$ cat src/rtl/program_loader_pkg.sv
// Shared encodings for the serial program loader: receiver and loader FSM states
// and the width of the word-count field carried at the head of the stream.
package program_loader_pkg;

  localparam int COUNT_WIDTH = 16;

  typedef enum logic [1:0] {
    CNT_LO,
    CNT_HI,
    WORD,
    DONE
  } load_state_e;

  typedef enum logic [1:0] {
    RX_IDLE,
    RX_START,
    RX_DATA,
    RX_STOP
  } rx_state_e;

endpackage

$ cat src/rtl/program_loader_if.sv
// Bus between the program loader and its surroundings: serial input, instruction
// memory write port and the status/hold outputs.
interface program_loader_if #(
  parameter int ADDR_WIDTH = 10
);
  logic                  rx;
  logic                  mem_we;
  logic [ADDR_WIDTH-1:0] mem_addr;
  logic [31:0]           mem_wdata;
  logic                  cpu_hold;
  logic                  load_done;
  logic                  frame_error;

  modport master (
    input  rx,
    output mem_we, mem_addr, mem_wdata, cpu_hold, load_done, frame_error
  );

  modport slave (
    output rx,
    input  mem_we, mem_addr, mem_wdata, cpu_hold, load_done, frame_error
  );
endinterface

$ cat src/rtl/program_loader_uart_rx.sv
// 8N1 byte receiver: rx synchronizer, bit timer and start/data/stop FSM.
// byte_valid and stop_error are single-cycle pulses in the stop-bit sample cycle.
module uart_rx_byte
  import program_loader_pkg::*;
#(
  parameter int CLKS_PER_BIT = 434
) (
  input  logic       clock,
  input  logic       reset,
  input  logic       rx,
  output logic       byte_valid,
  output logic [7:0] rx_byte,
  output logic       stop_error
);

  localparam int HALF = CLKS_PER_BIT / 2;
  localparam int CW   = $clog2(CLKS_PER_BIT);

  rx_state_e     state_q, state_d;
  logic [1:0]    sync_q, sync_d;
  logic [CW-1:0] cnt_q, cnt_d;
  logic [2:0]    bit_q, bit_d;
  logic [7:0]    shift_q, shift_d;
  logic          rx_s, half_hit, bit_hit;

  // Two-stage synchronizer; resets to the idle-high line level.
  assign sync_d   = {sync_q[0], rx};
  assign rx_s     = sync_q[1];
  assign half_hit = (cnt_q == CW'(HALF - 1));
  assign bit_hit  = (cnt_q == CW'(CLKS_PER_BIT - 1));

  always_ff @(posedge clock or negedge reset) begin
    if (!reset) begin
      state_q <= RX_IDLE;
      sync_q  <= 2'b11;
      cnt_q   <= '0;
      bit_q   <= '0;
      shift_q <= '0;
    end else begin
      // NOTE: non-blocking so every flop samples pre-edge values regardless of order.
      state_q <= state_d;
      sync_q  <= sync_d;
      cnt_q   <= cnt_d;
      bit_q   <= bit_d;
      shift_q <= shift_d;
    end
  end

  always_comb begin
    // NOTE: default first so every path assigns and no latch is inferred.
    state_d = state_q;
    unique case (state_q)
      RX_IDLE:  if (!rx_s) state_d = RX_START;
      RX_START: if (half_hit) state_d = rx_s ? RX_IDLE : RX_DATA;
      RX_DATA:  if (bit_hit && bit_q == 3'd7) state_d = RX_STOP;
      RX_STOP:  if (bit_hit) state_d = RX_IDLE;
      default:  state_d = RX_IDLE;
    endcase
  end

  always_comb begin
    cnt_d   = cnt_q + 1'b1;
    bit_d   = bit_q;
    shift_d = shift_q;
    if (state_q == RX_IDLE || state_d != state_q || bit_hit) cnt_d = '0;
    if (state_q == RX_IDLE) bit_d = '0;
    if (state_q == RX_DATA && bit_hit) begin
      shift_d = {rx_s, shift_q[7:1]};
      bit_d   = bit_q + 1'b1;
    end
  end

  always_comb begin
    byte_valid = (state_q == RX_STOP) && bit_hit && rx_s;
    stop_error = (state_q == RX_STOP) && bit_hit && !rx_s;
    rx_byte    = shift_q;
  end

endmodule

$ cat src/rtl/program_loader.sv
// Serial program loader: parses a count-prefixed little-endian word stream into
// instruction-memory writes and holds the CPU until the whole program is in.
module program_loader
  import program_loader_pkg::*;
#(
  parameter int CLKS_PER_BIT = 434,
  parameter int ADDR_WIDTH   = 10
) (
  input  logic              clock,
  input  logic              reset,
  program_loader_if.master  bus
);

  localparam int unsigned DEPTH = 32'(1) << ADDR_WIDTH;

  logic       byte_valid, stop_error;
  logic [7:0] rx_byte;

  uart_rx_byte #(.CLKS_PER_BIT(CLKS_PER_BIT)) u_rx (
    .clock      (clock),
    .reset      (reset),
    .rx         (bus.rx),
    .byte_valid (byte_valid),
    .rx_byte    (rx_byte),
    .stop_error (stop_error)
  );

  load_state_e            state_q, state_d;
  logic [COUNT_WIDTH-1:0] count_q, count_d;
  logic [COUNT_WIDTH-1:0] word_idx_q, word_idx_d, next_idx;
  logic [1:0]             byte_idx_q, byte_idx_d;
  logic [31:0]            asm_q, asm_d;
  logic                   mem_we_q, mem_we_d;
  logic [ADDR_WIDTH-1:0]  mem_addr_q, mem_addr_d;
  logic [31:0]            mem_wdata_q, mem_wdata_d;
  logic                   load_done_q, cpu_hold_q, frame_error_q;
  logic                   load_done_d, cpu_hold_d, frame_error_d;
  logic                   last_byte, in_range;

  assign next_idx  = word_idx_q + 1'b1;
  assign last_byte = byte_valid && (byte_idx_q == 2'd3);
  // Words past the end of memory are still consumed so the count stays honoured.
  assign in_range  = 32'(word_idx_q) < DEPTH;

  always_ff @(posedge clock or negedge reset) begin
    if (!reset) begin
      state_q       <= CNT_LO;
      count_q       <= '0;
      word_idx_q    <= '0;
      byte_idx_q    <= '0;
      asm_q         <= '0;
      mem_we_q      <= 1'b0;
      mem_addr_q    <= '0;
      mem_wdata_q   <= '0;
      load_done_q   <= 1'b0;
      cpu_hold_q    <= 1'b1;
      frame_error_q <= 1'b0;
    end else begin
      state_q       <= state_d;
      count_q       <= count_d;
      word_idx_q    <= word_idx_d;
      byte_idx_q    <= byte_idx_d;
      asm_q         <= asm_d;
      mem_we_q      <= mem_we_d;
      mem_addr_q    <= mem_addr_d;
      mem_wdata_q   <= mem_wdata_d;
      load_done_q   <= load_done_d;
      cpu_hold_q    <= cpu_hold_d;
      frame_error_q <= frame_error_d;
    end
  end

  always_comb begin
    state_d = state_q;
    unique case (state_q)
      CNT_LO: if (byte_valid) state_d = CNT_HI;
      CNT_HI: if (byte_valid) state_d = ({rx_byte, count_q[7:0]} == '0) ? DONE : WORD;
      WORD:   if (last_byte && next_idx == count_q) state_d = DONE;
      DONE:   state_d = DONE;
      default: state_d = CNT_LO;
    endcase
  end

  always_comb begin
    count_d     = count_q;
    word_idx_d  = word_idx_q;
    byte_idx_d  = byte_idx_q;
    asm_d       = asm_q;
    mem_we_d    = 1'b0;
    mem_addr_d  = mem_addr_q;
    mem_wdata_d = mem_wdata_q;
    unique case (state_q)
      CNT_LO: if (byte_valid) count_d[7:0] = rx_byte;
      CNT_HI: if (byte_valid) begin
        count_d[15:8] = rx_byte;
        word_idx_d    = '0;
        byte_idx_d    = '0;
      end
      WORD: if (byte_valid) begin
        asm_d      = {rx_byte, asm_q[31:8]};
        byte_idx_d = byte_idx_q + 1'b1;
        if (last_byte) begin
          mem_we_d    = in_range;
          mem_addr_d  = word_idx_q[ADDR_WIDTH-1:0];
          mem_wdata_d = {rx_byte, asm_q[31:8]};
          word_idx_d  = next_idx;
        end
      end
      default: ;
    endcase
    // Status lags the state by one cycle so it follows the final write strobe.
    load_done_d   = (state_q == DONE);
    cpu_hold_d    = (state_q != DONE);
    frame_error_d = frame_error_q | stop_error;
  end

  assign bus.mem_we      = mem_we_q;
  assign bus.mem_addr    = mem_addr_q;
  assign bus.mem_wdata   = mem_wdata_q;
  assign bus.load_done   = load_done_q;
  assign bus.cpu_hold    = cpu_hold_q;
  assign bus.frame_error = frame_error_q;

endmodule

$ cat src/flat_wrapper.sv
// flat-port wrapper written by rule: the top's interface ports become plain ports
module program_loader_flat import program_loader_pkg::*;
#(
  parameter int CLKS_PER_BIT = 434,
  parameter int ADDR_WIDTH   = 10
)
  (clock, reset, bus_rx, bus_mem_we, bus_mem_addr, bus_mem_wdata, bus_cpu_hold, bus_load_done, bus_frame_error);
  program_loader_if #(.ADDR_WIDTH(ADDR_WIDTH)) bus_i ();
  input  logic clock;
  input  logic reset;
  input wire logic [$bits(bus_i.rx)-1:0] bus_rx;
  output wire logic [$bits(bus_i.mem_we)-1:0] bus_mem_we;
  output wire logic [$bits(bus_i.mem_addr)-1:0] bus_mem_addr;
  output wire logic [$bits(bus_i.mem_wdata)-1:0] bus_mem_wdata;
  output wire logic [$bits(bus_i.cpu_hold)-1:0] bus_cpu_hold;
  output wire logic [$bits(bus_i.load_done)-1:0] bus_load_done;
  output wire logic [$bits(bus_i.frame_error)-1:0] bus_frame_error;
  assign bus_i.rx = bus_rx;
  assign bus_mem_we = bus_i.mem_we;
  assign bus_mem_addr = bus_i.mem_addr;
  assign bus_mem_wdata = bus_i.mem_wdata;
  assign bus_cpu_hold = bus_i.cpu_hold;
  assign bus_load_done = bus_i.load_done;
  assign bus_frame_error = bus_i.frame_error;
  program_loader #(.CLKS_PER_BIT(CLKS_PER_BIT), .ADDR_WIDTH(ADDR_WIDTH)) u_core (.clock(clock), .reset(reset), .bus(bus_i));
endmodule
$ cat config.mk
export PLATFORM = ihp-sg13g2
export DESIGN_NAME = program_loader_flat
export DESIGN_NICKNAME = d
export VERILOG_FILES = /design/src/rtl/program_loader_pkg.sv /design/src/rtl/program_loader_if.sv /design/src/rtl/program_loader_uart_rx.sv /design/src/rtl/program_loader.sv /design/src/flat_wrapper.sv
export SDC_FILE = /design/constraint.sdc
export NUM_CORES = 1
export LEC_CHECK = 0
export BUFFER_PORTS_ARGS = -buffer_cell sg13g2_buf_2
export CAP_MARGIN = 25
export CORE_UTILIZATION = 40
export CTS_BUF_LIST = sg13g2_buf_8
export CTS_CLUSTER_SIZE = 6
export DETAILED_ROUTE_END_ITERATION = 6
export SLEW_MARGIN = 30
export SYNTH_ARGS = -nofsm -noshare
export SYNTH_HDL_FRONTEND = slang
export SYNTH_SLANG_ARGS = --single-unit
export TNS_END_PERCENT = 30
$ cat constraint.sdc
create_clock -name clock -period 1.9 [get_ports clock]
set_input_delay 0.285 -clock clock [delete_from_list [all_inputs] [get_ports clock]]
set_output_delay 0.285 -clock clock [all_outputs]
set_load 0.01 [all_outputs]
==> results by group, run 1 <==
Clocking
  – Setup repair bufs after CTS: 0
  – H-tree levels: 5
  – Clk root buf: buf_8
  – Clock slew seen by the registers of the worst setup and hold paths: around 0.02 ns
  – CTS tree: built
  – CTS Hold Buffers Added: 0
  – Maximum clock path buffer count: 3
  – Clock tree sinks: between 100 and 150
  – Cts repair resizes: 0
  – Latest clock arrival within the worst-skew pair: about 0.30 ns
  – Num CTS Buffers: 49

Timing
  – TNS Setup: 0 ns
  – Min Clock Period, post-route: 1.61 ns
  – Fin Hold WS: 0.0948 ns
  – Peak Freq: 621 MHz
  – Max-fanout violation count: 1
  – RSZ-0062 raised after global routing: false
  – Tcrit/Tclk final: a little over four fifths
  – Worst Tran Pin Value: around 0.33 ns
  – Fin worst setup slack: slightly below 0.3 ns
  – Final setup fails: 0
  – Fin Clk Skew: 0.00666 ns
  – Final Max Slew Viols: 0
  – Fin. Hold Viols: 0
  – Slew HR: 86.9%

Yosys
  – Flops & latches, synth: 130
  – Ys Warns: 1
  – Leading area contributor after synthesis: dfrbpq_1
  – Post-Syn Nets: 510
  – Register area share after synthesis: 59.1%
  – Synth cell count leaders: dfrbpq_1 (130), mux2_1 (89), o21ai_1 (47), nor2_1 (28), buf_1 (25)
  – Cell Area, Synth: between 10000 and 15000 µm²
  – Top-count cell post-synth: dfrbpq_1
  – Mapped Avg Cell Area: around 21 µm²
  – Post-synthesis cell type count: 31
  – Area contributors post-synth: dfrbpq_1 (59%), mux2_1 (15%), o21ai_1 (4.0%)
  – Cells after Synth: between 500 and 600
  – Primary FF master, synth: dfrbpq_1
  – Top cell type's share of synthesized area: between 50% and 60%

Global routing
  – Largest net degree at the start of global routing: 17
  – Vias in the first global route: ~4.2k
  – Total grt overflow: 0
  – First-pass GRT wire length: about 27000 µm
  – Initial antenna violation count: 0
  – GRT Total Usage: slightly below 6%

Run status
  – Status: finished, violations left
  – Failing checks: fanout limit

Floorplan
  – Die ar.: approximately 40000 µm²
  – Die Wd: 199 µm
  – # IOs: 49
  – N_taps: 0
  – Initial cell density of the core: between 40% and 50%
  – Die Y: 199 µm
  – Rows: 43
  – Placeable core area: around 27000 µm²

Routing
  – DRT Metal2 WL: between 8000 and 9000 µm
  – DRC Markers: 0
  – DR vias/cell: roughly 6.5
  – Post-route antenna net violation count: 0
  – Vias: 3965
  – Final wirelength: 17000 µm
  – WL/cell: between 20 and 30 µm
  – DR pass1 iterations: 4
  – Initial DRC count: between 150 and 200
  – Metal3 WL post-DR: about 7700 µm
  – Routed wl Metal4: 324 µm

Worst setup path
  – Critical path type: reg2reg
  – Crit-path slowest cell: or4_1
  – CP Cell Sequence: nand2_2 -> or4_1 -> nor4_2 -> and2_1 -> buf_1 -> nand3_1 -> o21ai_1
  – Reg-to-reg slack, setup: around 0.29 ns
  – Worst Path Buf+Inv: 1
  – Crit path max fanout: 8
  – Worst R2R Path Depth: 7
  – Crit path DAT: around 1.8 ns
  – Reg-to-Reg End: u_core.word_idx_q[2]
  – CP startpoint kind: register
  – Cell family with most CP delay: simple AND/OR/NAND/NOR gates
  – Crit-path max cell delay: between 0.2 and 0.3 ns
  – CP endpoint kind: register
  – R2R Path Start: u_core.u_rx.cnt_q[0]
  – WP data required: approximately 2.1 ns

Final layout
  – Layout cell share with drive strength beyond 1: between 10% and 20%
  – Area Growth Syn to Fin: 14.2%
  – Total Nets Final: about 620
  – Finished Cell Area: between 10000 and 15000 µm²
  – Ant. Diodes: 0

Power and ir drop
  – Peak VDD IR: between 6 and 7 mV
  – Leakage: approximately 1 µW
  – Power Dens Cells: 548 nW/µm²
  – Design Power: roughly 6700 µW

Hold path
  – Hold path startpoint: bus_rx
  – Hold path cells: 2
  – Hold Path Class: in2reg
  – Hold endpoint: u_core.u_rx.sync_q[0]

Job
  – Max cap viols: 0

Placed design
  – GPL Wtd Cong: between 0.4 and 0.5
  – Half-perimeter wire length after placement: between 10000 and 15000 µm
  – IO buf count: 48
  – Setup WS pre-CTS: a little under 0.3 ns
  – Placed Area: roughly 11000 µm²
## power by group
group	internal, µW	switching (µW)
sequential	3800	49.9
combinational	62.7	81.2
clock	1880	869
total	5750	1000
## worst max-delay path by stage
stage,start,to,cells past startpoint,slack [ns]
global placement,u_core.word_idx_q[5],u_core.state_q[0],6,0.34
detailed placement,u_core.word_idx_q[5],u_core.state_q[0],6,0.30
floorplan,u_core.u_rx.cnt_q[1],u_core.word_idx_q[15],9,0.53
CTS,u_core.u_rx.cnt_q[0],u_core.word_idx_q[2],7,0.29
global route,u_core.word_idx_q[5],u_core.state_q[0],6,0.15
finish,u_core.u_rx.cnt_q[0],u_core.word_idx_q[2],7,0.29
## cell type report
type	instances	area [µm²]
inverters	19	103
clock buffers	49	1160
repair buffers	97	800
clock inverters	2	10.9
fillers	1507	14300
multi-input cells	315	3870
flip-flops and latches	130	6370
## logic make-up (layout without fill, tap and decap cells)
| logic type | count (synthesis) | in the layout | share of synthesized area (%) |
|---|---|---|---|
| XOR/XNOR | 20 | 20 | 2.69 |
| AND/OR/NAND/NOR | 134 | 134 | 11.8 |
| AO/OA/AOI/OAI | 71 | 71 | 6.11 |
| multiplexers | 90 | 90 | 15.3 |
| flip-flops | 130 | 130 | 59.1 |
| buffers and inverters | 62 | 167 | 4.97 |
## cell usage in the layout, fill, tap and decap left out, types with 7 or more instances in the layout
cell type | netlist | final
nor4_1 | 8 | 8
nand2_1 | 24 | 24
o21ai_1 | 47 | 47
xor2_1 | 10 | 10
nor3_1 | 7 | 7
xnor2_1 | 10 | 10
buf_8 | 3 | 49
nand3_1 | 14 | 14
inv_1 | 19 | 21
nand4_1 | 12 | 12
buf_1 | 25 | 47
a21oi_1 | 19 | 19
nand2b_1 | 7 | 7
buf_2 | 7 | 49
dfrbpq_1 | 130 | 130
mux2_1 | 89 | 89
nor2_1 | 28 | 28
## metrics by stage
stage | util (%) | instances
floorplan | - | 507
detailed placement | 41.9 | 561
global placement | 41.9 | 561
finish | 46.3 | 612
global route | 46.3 | 612
CTS | 46.3 | 612
## metal layers
metal	up-vias	global-route usage, %	share of wire (%)
Metal5	-	0	0
Metal4	0	0.0224	1.9
Metal3	61	9.58	45
Metal2	1825	14.6	53
Metal1	2079	-	-
## flip-flops by register name (all words and copies together) (netlist names)
register and count:
u_core.bus.cpu_hold 1, u_core.bus.mem_we 1, u_core.u_rx.cnt_q 9, u_core.count_q 16
u_core.u_rx.rx_byte 8, u_core.u_rx.state_q 2, u_core.bus.frame_error 1, u_core.byte_idx_q 2
u_core.state_q 2, u_core.u_rx.sync_q 2, u_core.asm_q 24, u_core.word_idx_q 16
u_core.u_rx.bit_q 3, u_core.bus.mem_wdata 32, u_core.bus.load_done 1, u_core.bus.mem_addr 10
Power figures use the tool's default switching activity.
==> run 2, diff against run 1 <==
- ABC_AREA: not set -> 1
- clock period: 1.9 -> 1.4 ns (I/O delays scaled with it)
==> run 2 against run 1 <==
Against the previous run:
- the run ends with fanout limit, setup timing unresolved
- first-iteration DRC count rose by 60%
- sequential cell count stayed put
- cell area increased by 17%
- highest routed layer unchanged
==> results by group, run 2 <==
Clocking
  – Clock tree sinks: 130 (unchanged)
  – Clk root buf: buf_8 (unchanged)
  – H-tree levels: 5 (unchanged)
  – Latest clock arrival within the worst-skew pair: 0.30 ns (about the same)
  – Clock slew seen by the registers of the worst setup and hold paths: 0.03 ns (was 0.02 ns)
  – Num CTS Buffers: 49 (unchanged)
  – CTS tree: built (unchanged)
  – Maximum clock path buffer count: 3 (unchanged)

Yosys
  – Cell Area, Synth: 10400 µm² (was 10800 µm²)
  – Top cell type's share of synthesized area: 61.1% (was 59.1%)
  – Synth cell count leaders: nand2_1 (139), dfrbpq_1 (130), o21ai_1 (105), inv_1 (87), nor2_1 (45) (was dfrbpq_1 (130), mux2_1 (89), o21ai_1 (47), nor2_1 (28), buf_1 (25))
  – Post-Syn Nets: 627 (was 510)
  – Post-synthesis cell type count: 28 (was 31)
  – Flops & latches, synth: 130 (unchanged)
  – Register area share after synthesis: 61.1% (was 59.1%)
  – Leading area contributor after synthesis: dfrbpq_1 (unchanged)
  – Area contributors post-synth: dfrbpq_1 (61%), nand2_1 (9.7%), o21ai_1 (9.1%) (was dfrbpq_1 (59%), mux2_1 (15%), o21ai_1 (4.0%))
  – Top-count cell post-synth: nand2_1 (was dfrbpq_1)
  – Ys Warns: 1 (unchanged)
  – Primary FF master, synth: dfrbpq_1 (unchanged)
  – Mapped Avg Cell Area: 16.7 µm² (was 21.3 µm²)
  – Cells after Synth: 624 (was 507)

Worst setup path
  – Critical path capture point: u_core.state_q[0] (was u_core.word_idx_q[2])
  – WP data required: 1.58 ns (was 2.06 ns)
  – Crit-path max cell delay: 0.19 ns (was 0.28 ns)
  – CP startpoint kind: register (unchanged)
  – Worst R2R Path Depth: 14 (was 7)
  – CP Cell Sequence: inv_2 -> nor3_2 -> nand4_1 -> nor3_2 -> nand3_1 -> buf_4 -> nor3_2 -> buf_2 -> xnor2_1 -> nand2_1 -> nand2_2 -> nor2_2 -> nand3_1 -> a21oi_2 (was nand2_2 -> or4_1 -> nor4_2 -> and2_1 -> buf_1 -> nand3_1 -> o21ai_1)
  – Worst path depth: 14 (was 7)
  – Crit path DAT: 1.92 ns (was 1.77 ns)
  – Launch point of the worst path: u_core.word_idx_q[2] (was u_core.u_rx.cnt_q[0])
  – Reg-to-reg slack, setup: -0.34 ns (was 0.29 ns)
  – Cell mode on critical path: nor3_2
  – Crit path max fanout: 4 (was 8)
  – Cell family with most CP delay: simple AND/OR/NAND/NOR gates (unchanged)
  – Worst Path Buf+Inv: 3 (was 1)
  – R2R Path Start: u_core.word_idx_q[2] (was u_core.u_rx.cnt_q[0])
  – Critical path type: reg2reg (unchanged)
  – CP endpoint kind: register (unchanged)
  – Crit-path slowest cell: dfrbpq_1 (was or4_1)
  – Reg-to-Reg End: u_core.state_q[0] (was u_core.word_idx_q[2])

Global routing
  – Metal3 Use GR: 10.9% (was 9.58%)
  – Most Crowded Layer GR: Metal2 (unchanged)
  – Metal2 GRT Util: 18.8% (was 14.6%)
  – First-pass GRT wire length: 32500 µm (was 27300 µm)
  – Vias in the first global route: 5015 (was 4199)
  – Initial antenna violation count: 0 (unchanged)
  – Total grt overflow: 0 (unchanged)
  – Metal4 Resource Use GR: 0% (was 0.0224%)
  – GRT Total Usage: 7.20% (was 5.92%)
  – Largest net degree at the start of global routing: 17 (unchanged)

Power and ir drop
  – Clk pwr share: 41.4% (was 40.8%)
  – Power Dens Cells: 635 nW/µm² (was 548 nW/µm²)
  – Net switching power figure: 1410 µW (was 1000 µW)
  – Combinational share of power: 2.4% (was 2.1%)
  – Sw Share: 15.3% (was 14.8%)
  – Leakage: 0.808 µW (was 0.972 µW)
  – Reg power frac: 56.2% (was 57.1%)
  – Internal power component: 7760 µW (was 5750 µW)
  – Peak VDD IR: 8.20 mV (was 6.44 mV)

Final layout
  – Layout fillers: 1347 (was 1507)
  – Multi-input logic area: 3530 µm² (was 3870 µm²)
  – Layout cell share with drive strength beyond 1: 26.2% (was 17.3%)
  – Most frequent cells in the layout: dfrbpq_1 (126), nand2_1 (110), o21ai_1 (105), buf_1 (103), inv_1 (82) (was dfrbpq_1 (130), mux2_1 (89), buf_8 (49), buf_2 (49))
  – Area Growth Syn to Fin: 38.5% (was 14.2%)
  – Max reg flops: 32 (unchanged)
  – Total area of sequential cells: 6380 µm² (was 6370 µm²)
  – Total Nets Final: 863 (was 615)
  – Ant. Diodes: 0 (unchanged)
  – Most common cell after layout, fill and taps aside: dfrbpq_1 (unchanged)
  – Final core occ: 56.5% (was 46.3%)

Timing
  – Fin Hold WS: 0.175 ns (was 0.0948 ns)
  – Slew HR: 91.0% (was 86.9%)
  – Fin worst setup slack: -0.342 ns (was 0.290 ns)
  – RSZ-0062 raised after global routing: true (was false)
  – Fin Clk Skew: 0.00788 ns (was 0.00666 ns)
  – Min Clock Period, post-route: 1.74 ns (was 1.61 ns)
  – Final setup fails: 94 (was 0)
  – Max-fanout violation count: 1 (unchanged)
  – Tcrit/Tclk final: 124% (was 84.7%)
  – TNS Setup: -8.72 ns (was 0 ns)
  – Worst Tran Pin Value: 0.225 ns (was 0.328 ns)
  – Final Max Slew Viols: 0 (unchanged)
  – Peak Freq: 574 MHz (was 621 MHz)
  – Fin. Hold Viols: 0 (unchanged)

Routing
  – Routed wl Metal4: 478 µm (was 324 µm)
  – DRT Metal2 WL: 11700 µm (was 8980 µm)
  – Initial DRC count: 308 (was 193)
  – DR pass1 iterations: 5 (was 4)
  – Final wirelength: 20500 µm (was 17000 µm)
  – Metal3 WL post-DR: 8370 µm (was 7670 µm)
  – Vias: 4883 (was 3965)
  – WL/cell: 23.8 µm (was 27.7 µm)
  – DRC Markers: 0 (unchanged)
  – Post-route antenna net violation count: 0 (unchanged)
  – DR vias/cell: 5.67 (was 6.48)

Placed design
  – GPL Wtd Cong: 0.473 (was 0.452)
  – IO buf count: 48 (unchanged)
  – Half-perimeter wire length after placement: 14400 µm (was 12300 µm)

Floorplan
  – N_taps: 0 (unchanged)
  – # IOs: 49 (unchanged)
  – Initial cell density of the core: 40.8% (was 40.5%)
  – Die Wd: 196 µm (was 199 µm)
  – Die ar.: 38600 µm² (was 39700 µm²)
  – Die Y: 196 µm (was 199 µm)
  – Rows: 42 (was 43)
  – Placeable core area: 25500 µm² (was 26600 µm²)

Run status
  – Status: finished, violations left (unchanged)
  – Failing checks: fanout limit, setup timing (was fanout limit)

Job
  – Max cap viols: 0 (unchanged)

Hold path
  – Hold Path Class: in2async (was in2reg)
[run 2: kinds of logic (layout without fill, tap and decap cells)]
kind of cell | count (synthesis) | count (layout) | synth area share [%]
simple gates | 244 | 244 | 18.8
flops | 130 | 130 | 61.1
compound gates | 121 | 121 | 10.7
buf+inv | 112 | 349 | 7.00
xor+xnor | 16 | 16 | 2.23
mux | 1 | 1 | 0.174
[run 2: worst min path at each step]
stage                                from                    end  depth (start not counted)
detailed placement  u_core.u_rx.sync_q[0]  u_core.u_rx.sync_q[1]                          0
finish                              reset     u_core.count_q[15]                          1
global placement    u_core.u_rx.sync_q[0]  u_core.u_rx.sync_q[1]                          0
global route                        reset     u_core.count_q[15]                          1
floorplan           u_core.u_rx.sync_q[0]  u_core.u_rx.sync_q[1]                          0
CTS                                bus_rx  u_core.u_rx.sync_q[0]                          2
[run 2: power groups by stage]
stage	clock [µW]	sequential [µW]	combinational, µW
3_5_place_dp	0	5190	204
2_1_floorplan	0	5190	82.2
5_1_grt	4050	5160	248
3_3_place_gp	0	5190	191
4_1_cts	3830	5150	209
6_report	3790	5160	222
[run 2: what timing repair did]
action,in CTS,in global routing
setup endpoints to repair,103,111
hold endpoints to repair,0,1
hold buffers,0,1
pin swaps,11,17
gates resized for setup,83,64
gates cloned,0,0
setup buffers,22,14
[run 2: final cells by class]
type                            instances  area share [%]
Clock buffer                           49            8.01
Clock inverter                          3           0.113
Inverter                               87            3.38
Multi-Input combinational cell        382            24.5
Sequential cell                       130            44.2
Timing Repair Buffer                  210            19.8
[run 2: metal layers]
metal | part of all wire (%) | vias to the layer above
Metal1 | - | 2596
Metal2 | 57 | 2187
Metal3 | 41 | 100
Metal4 | 2.3 | 0
Metal5 | 0 | -
[run 2: worst reg2reg max path, delay by kind of cell, from the launching register on]
kind	cells	stage delay, ns
DFF	1	0.19
and+or+nand+nor	9	1.01
xor gates and xnor gates	1	0.11
AOI/OAI and AO/OA	1	0.07
buffers and inverters	3	0.27
[run 2: stage by stage]
stage               cell area (µm²)  power, µW  instances  setup WS [ns]
floorplan                     10400       5280        624         -0.230
global placement              11800       5380        784         -0.153
detailed placement            11900       5400        786         -0.299
CTS                           13900       9190        858         -0.260
global route                  14400       9460        861         -0.484
finish                        14400       9170        861         -0.342
==> run 3, diff against run 2 <==
- TNS_END_PERCENT: 30 -> not set
==> run 3 against run 2 <==
Against the previous run:
- the run still ends with fanout limit, setup timing unresolved
- fmax is 5.4% higher
- critical endpoint unchanged
- worst hold slack better by 0.016 ns
- total power hardly changed
- non-clock buffer count is 8 lower
- sequential cell count stayed put
- sequential power hardly changed
- die area stayed put
- clock-buffer cell count stayed put
- critical path depth is 1 lower
- combinational power hardly changed
- final cell count is 0.93% lower
==> results by group, run 3 (same netlist as run 2, synthesis figures left out) <==
Run status
  – Status: finished, violations left (unchanged)
  – Failing checks: fanout limit, setup timing (unchanged)

Worst setup path
  – Crit-path max cell delay: 0.19 ns (about the same)
  – Cell mode on critical path: nor3_2 (unchanged)
  – WP data required: 1.59 ns (was 1.58 ns)
  – Critical path type: reg2reg (unchanged)
  – Crit-path slowest cell: dfrbpq_2 (was dfrbpq_1)
  – Launch point of the worst path: u_core.word_idx_q[0] (was u_core.word_idx_q[2])
  – CP startpoint kind: register (unchanged)
  – Worst Path Buf+Inv: 1 (was 3)
  – Cell family with most CP delay: simple AND/OR/NAND/NOR gates (unchanged)
  – Crit path DAT: 1.84 ns (was 1.92 ns)
  – Crit path max fanout: 4 (unchanged)
  – CP Cell Sequence: nand2_2 -> nor3_2 -> nand4_1 -> nor3_2 -> nand3_1 -> nor3_2 -> nand3_1 -> buf_1 -> nand2_2 -> nor2b_2 -> nor3_2 -> nand3_1 -> a21oi_2 (was inv_2 -> nor3_2 -> nand4_1 -> nor3_2 -> nand3_1 -> buf_4 -> nor3_2 -> buf_2 -> xnor2_1 -> nand2_1 -> nand2_2 -> nor2_2 -> nand3_1 -> a21oi_2)
  – R2R Path Start: u_core.word_idx_q[0] (was u_core.word_idx_q[2])
  – CP endpoint kind: register (unchanged)

Power and ir drop
  – Design Power: 9160 µW (was 9170 µW)
  – Power Dens Cells: 649 nW/µm² (was 635 nW/µm²)
  – Leakage: 0.826 µW (was 0.808 µW)
  – Peak VDD IR: 6.00 mV (was 8.20 mV)

Clocking
  – Maximum clock path buffer count: 3 (unchanged)
  – Clock slew seen by the registers of the worst setup and hold paths: 0.02 ns (was 0.03 ns)
  – Clock tree sinks: 130 (unchanged)
  – CTS tree: built (unchanged)
  – H-tree levels: 5 (unchanged)
  – Latest clock arrival within the worst-skew pair: 0.30 ns (about the same)
  – Clk root buf: buf_8 (unchanged)
  – Num CTS Buffers: 49 (unchanged)

Final layout
  – Layout fillers: 1326 (was 1347)
  – Total Nets Final: 855 (was 863)
  – Most frequent cells in the layout: dfrbpq_1 (126), o21ai_1 (105), nand2_1 (99), buf_1 (97), inv_1 (81) (was dfrbpq_1 (126), nand2_1 (110), o21ai_1 (105), buf_1 (103), inv_1 (82))
  – Max reg flops: 32 (unchanged)
  – Finished Cell Area: 14100 µm² (was 14400 µm²)
  – Most common cell after layout, fill and taps aside: dfrbpq_1 (unchanged)
  – Area Growth Syn to Fin: 35.6% (was 38.5%)
  – Layout cell share with drive strength beyond 1: 27.0% (was 26.2%)
  – Ant. Diodes: 0 (unchanged)
  – Non-filler instance count after layout: 853 (was 861)

Routing
  – DR pass1 iterations: 4 (was 5)
  – Initial DRC count: 244 (was 308)
  – Vias: 4821 (was 4883)
  – DR vias/cell: 5.65 (was 5.67)
  – Post-route antenna net violation count: 0 (unchanged)
  – Final wirelength: 19400 µm (was 20500 µm)
  – DRC Markers: 0 (unchanged)
  – WL/cell: 22.7 µm (was 23.8 µm)

Timing
  – Fin Hold WS: 0.191 ns (was 0.175 ns)
  – TNS Setup: -5.15 ns (was -8.72 ns)
  – Fin Clk Skew: 0.00628 ns (was 0.00788 ns)
  – RSZ-0062 raised after global routing: true (unchanged)
  – Peak Freq: 605 MHz (was 574 MHz)
  – Final Max Slew Viols: 0 (unchanged)
  – Slew HR: 90.1% (was 91.0%)
  – Fin worst setup slack: -0.253 ns (was -0.342 ns)
  – Max-fanout violation count: 1 (unchanged)
  – Min Clock Period, post-route: 1.65 ns (was 1.74 ns)
  – Fin. Hold Viols: 0 (unchanged)
  – Worst Tran Pin Value: 0.249 ns (was 0.225 ns)
  – Tcrit/Tclk final: 118% (was 124%)
  – Final setup fails: 84 (was 94)

Floorplan
  – # IOs: 49 (unchanged)
  – Die Y: 196 µm (unchanged)
  – Die ar.: 38600 µm² (unchanged)
  – Die Wd: 196 µm (unchanged)
  – Initial cell density of the core: 40.8% (unchanged)
  – Rows: 42 (unchanged)
  – N_taps: 0 (unchanged)
  – Placeable core area: 25500 µm² (unchanged)

Placed design
  – GPL Wtd Cong: 0.467 (was 0.473)
  – Dpl cells: 778 (was 786)
  – Placed Area: 11700 µm² (was 11900 µm²)
  – IO buf count: 48 (unchanged)
  – Half-perimeter wire length after placement: 13500 µm (was 14400 µm)

Global routing
  – First-pass GRT wire length: 30900 µm (was 32500 µm)
  – Vias in the first global route: 4852 (was 5015)
  – Largest net degree at the start of global routing: 17 (unchanged)
  – Total grt overflow: 0 (unchanged)
  – GRT Total Usage: 6.84% (was 7.20%)
  – Initial antenna violation count: 0 (unchanged)

Hold path
  – Hold Path Class: reg2reg (was in2async)
  – Hold path startpoint: u_core.u_rx.sync_q[0]

Job
  – Max cap viols: 0 (unchanged)
[run 3: repair_timing]
| item | 4_1_cts | 5_1_grt |
|---|---|---|
| gates resized for setup | 83 | 63 |
| pin swaps | 10 | 16 |
| hold buffers | 1 | 0 |
| setup buffers | 23 | 9 |
| hold endpoints to repair | 1 | 0 |
| endpoints found under the setup margin | 95 | 111 |
[run 3: layout make-up]
type,count,area [µm²],area share [%]
clock inverter,3,16.3,0.116
clock buffer,49,1160,8.18
multi-input combinational,382,3540,25.1
sequential,130,6380,45.1
inverter,87,494,3.49
timing repair buffer,202,2540,18.0
[run 3: metrics by stage]
stage / worst slack [ns] / utilization [%]
floorplan: -0.230 / -
global placement: -0.179 / 46.0
detailed placement: -0.235 / 46.0
CTS: -0.187 / 53.6
global route: -0.375 / 55.3
finish: -0.253 / 55.3
[run 3: layer usage]
metal / routed length [µm] / vias up / share of wire (%) / GRT usage, %
Metal1: - / 2569 / - / -
Metal2: 11100 / 2180 / 57 / 17.6
Metal3: 7920 / 68 / 41 / 10.3
Metal4: 306 / 4 / 1.6 / 0.242
Metal5: 17 / - / 0.088 / 0
[run 3: path summary, 6_finish.rpt]
kind                                          end  slack, ns  depth (start not counted)
max                             u_core.state_q[0]      -0.25                         13
min                         u_core.u_rx.sync_q[1]       0.19                          0
max reg2reg                     u_core.state_q[0]      -0.25                         13
min reg2reg                 u_core.u_rx.sync_q[1]       0.19                          0
max in group asynchronous  u_core.u_rx.rx_byte[0]       0.73                          3
min in group asynchronous   u_core.word_idx_q[12]       0.20                          1
[run 3: power breakdown]
| part | internal [µW] | switching [µW] |
|---|---|---|
| clock network | 2560 | 1220 |
| registers | 5130 | 25.8 |
| logic | 79.1 | 142 |
| total | 7770 | 1390 |
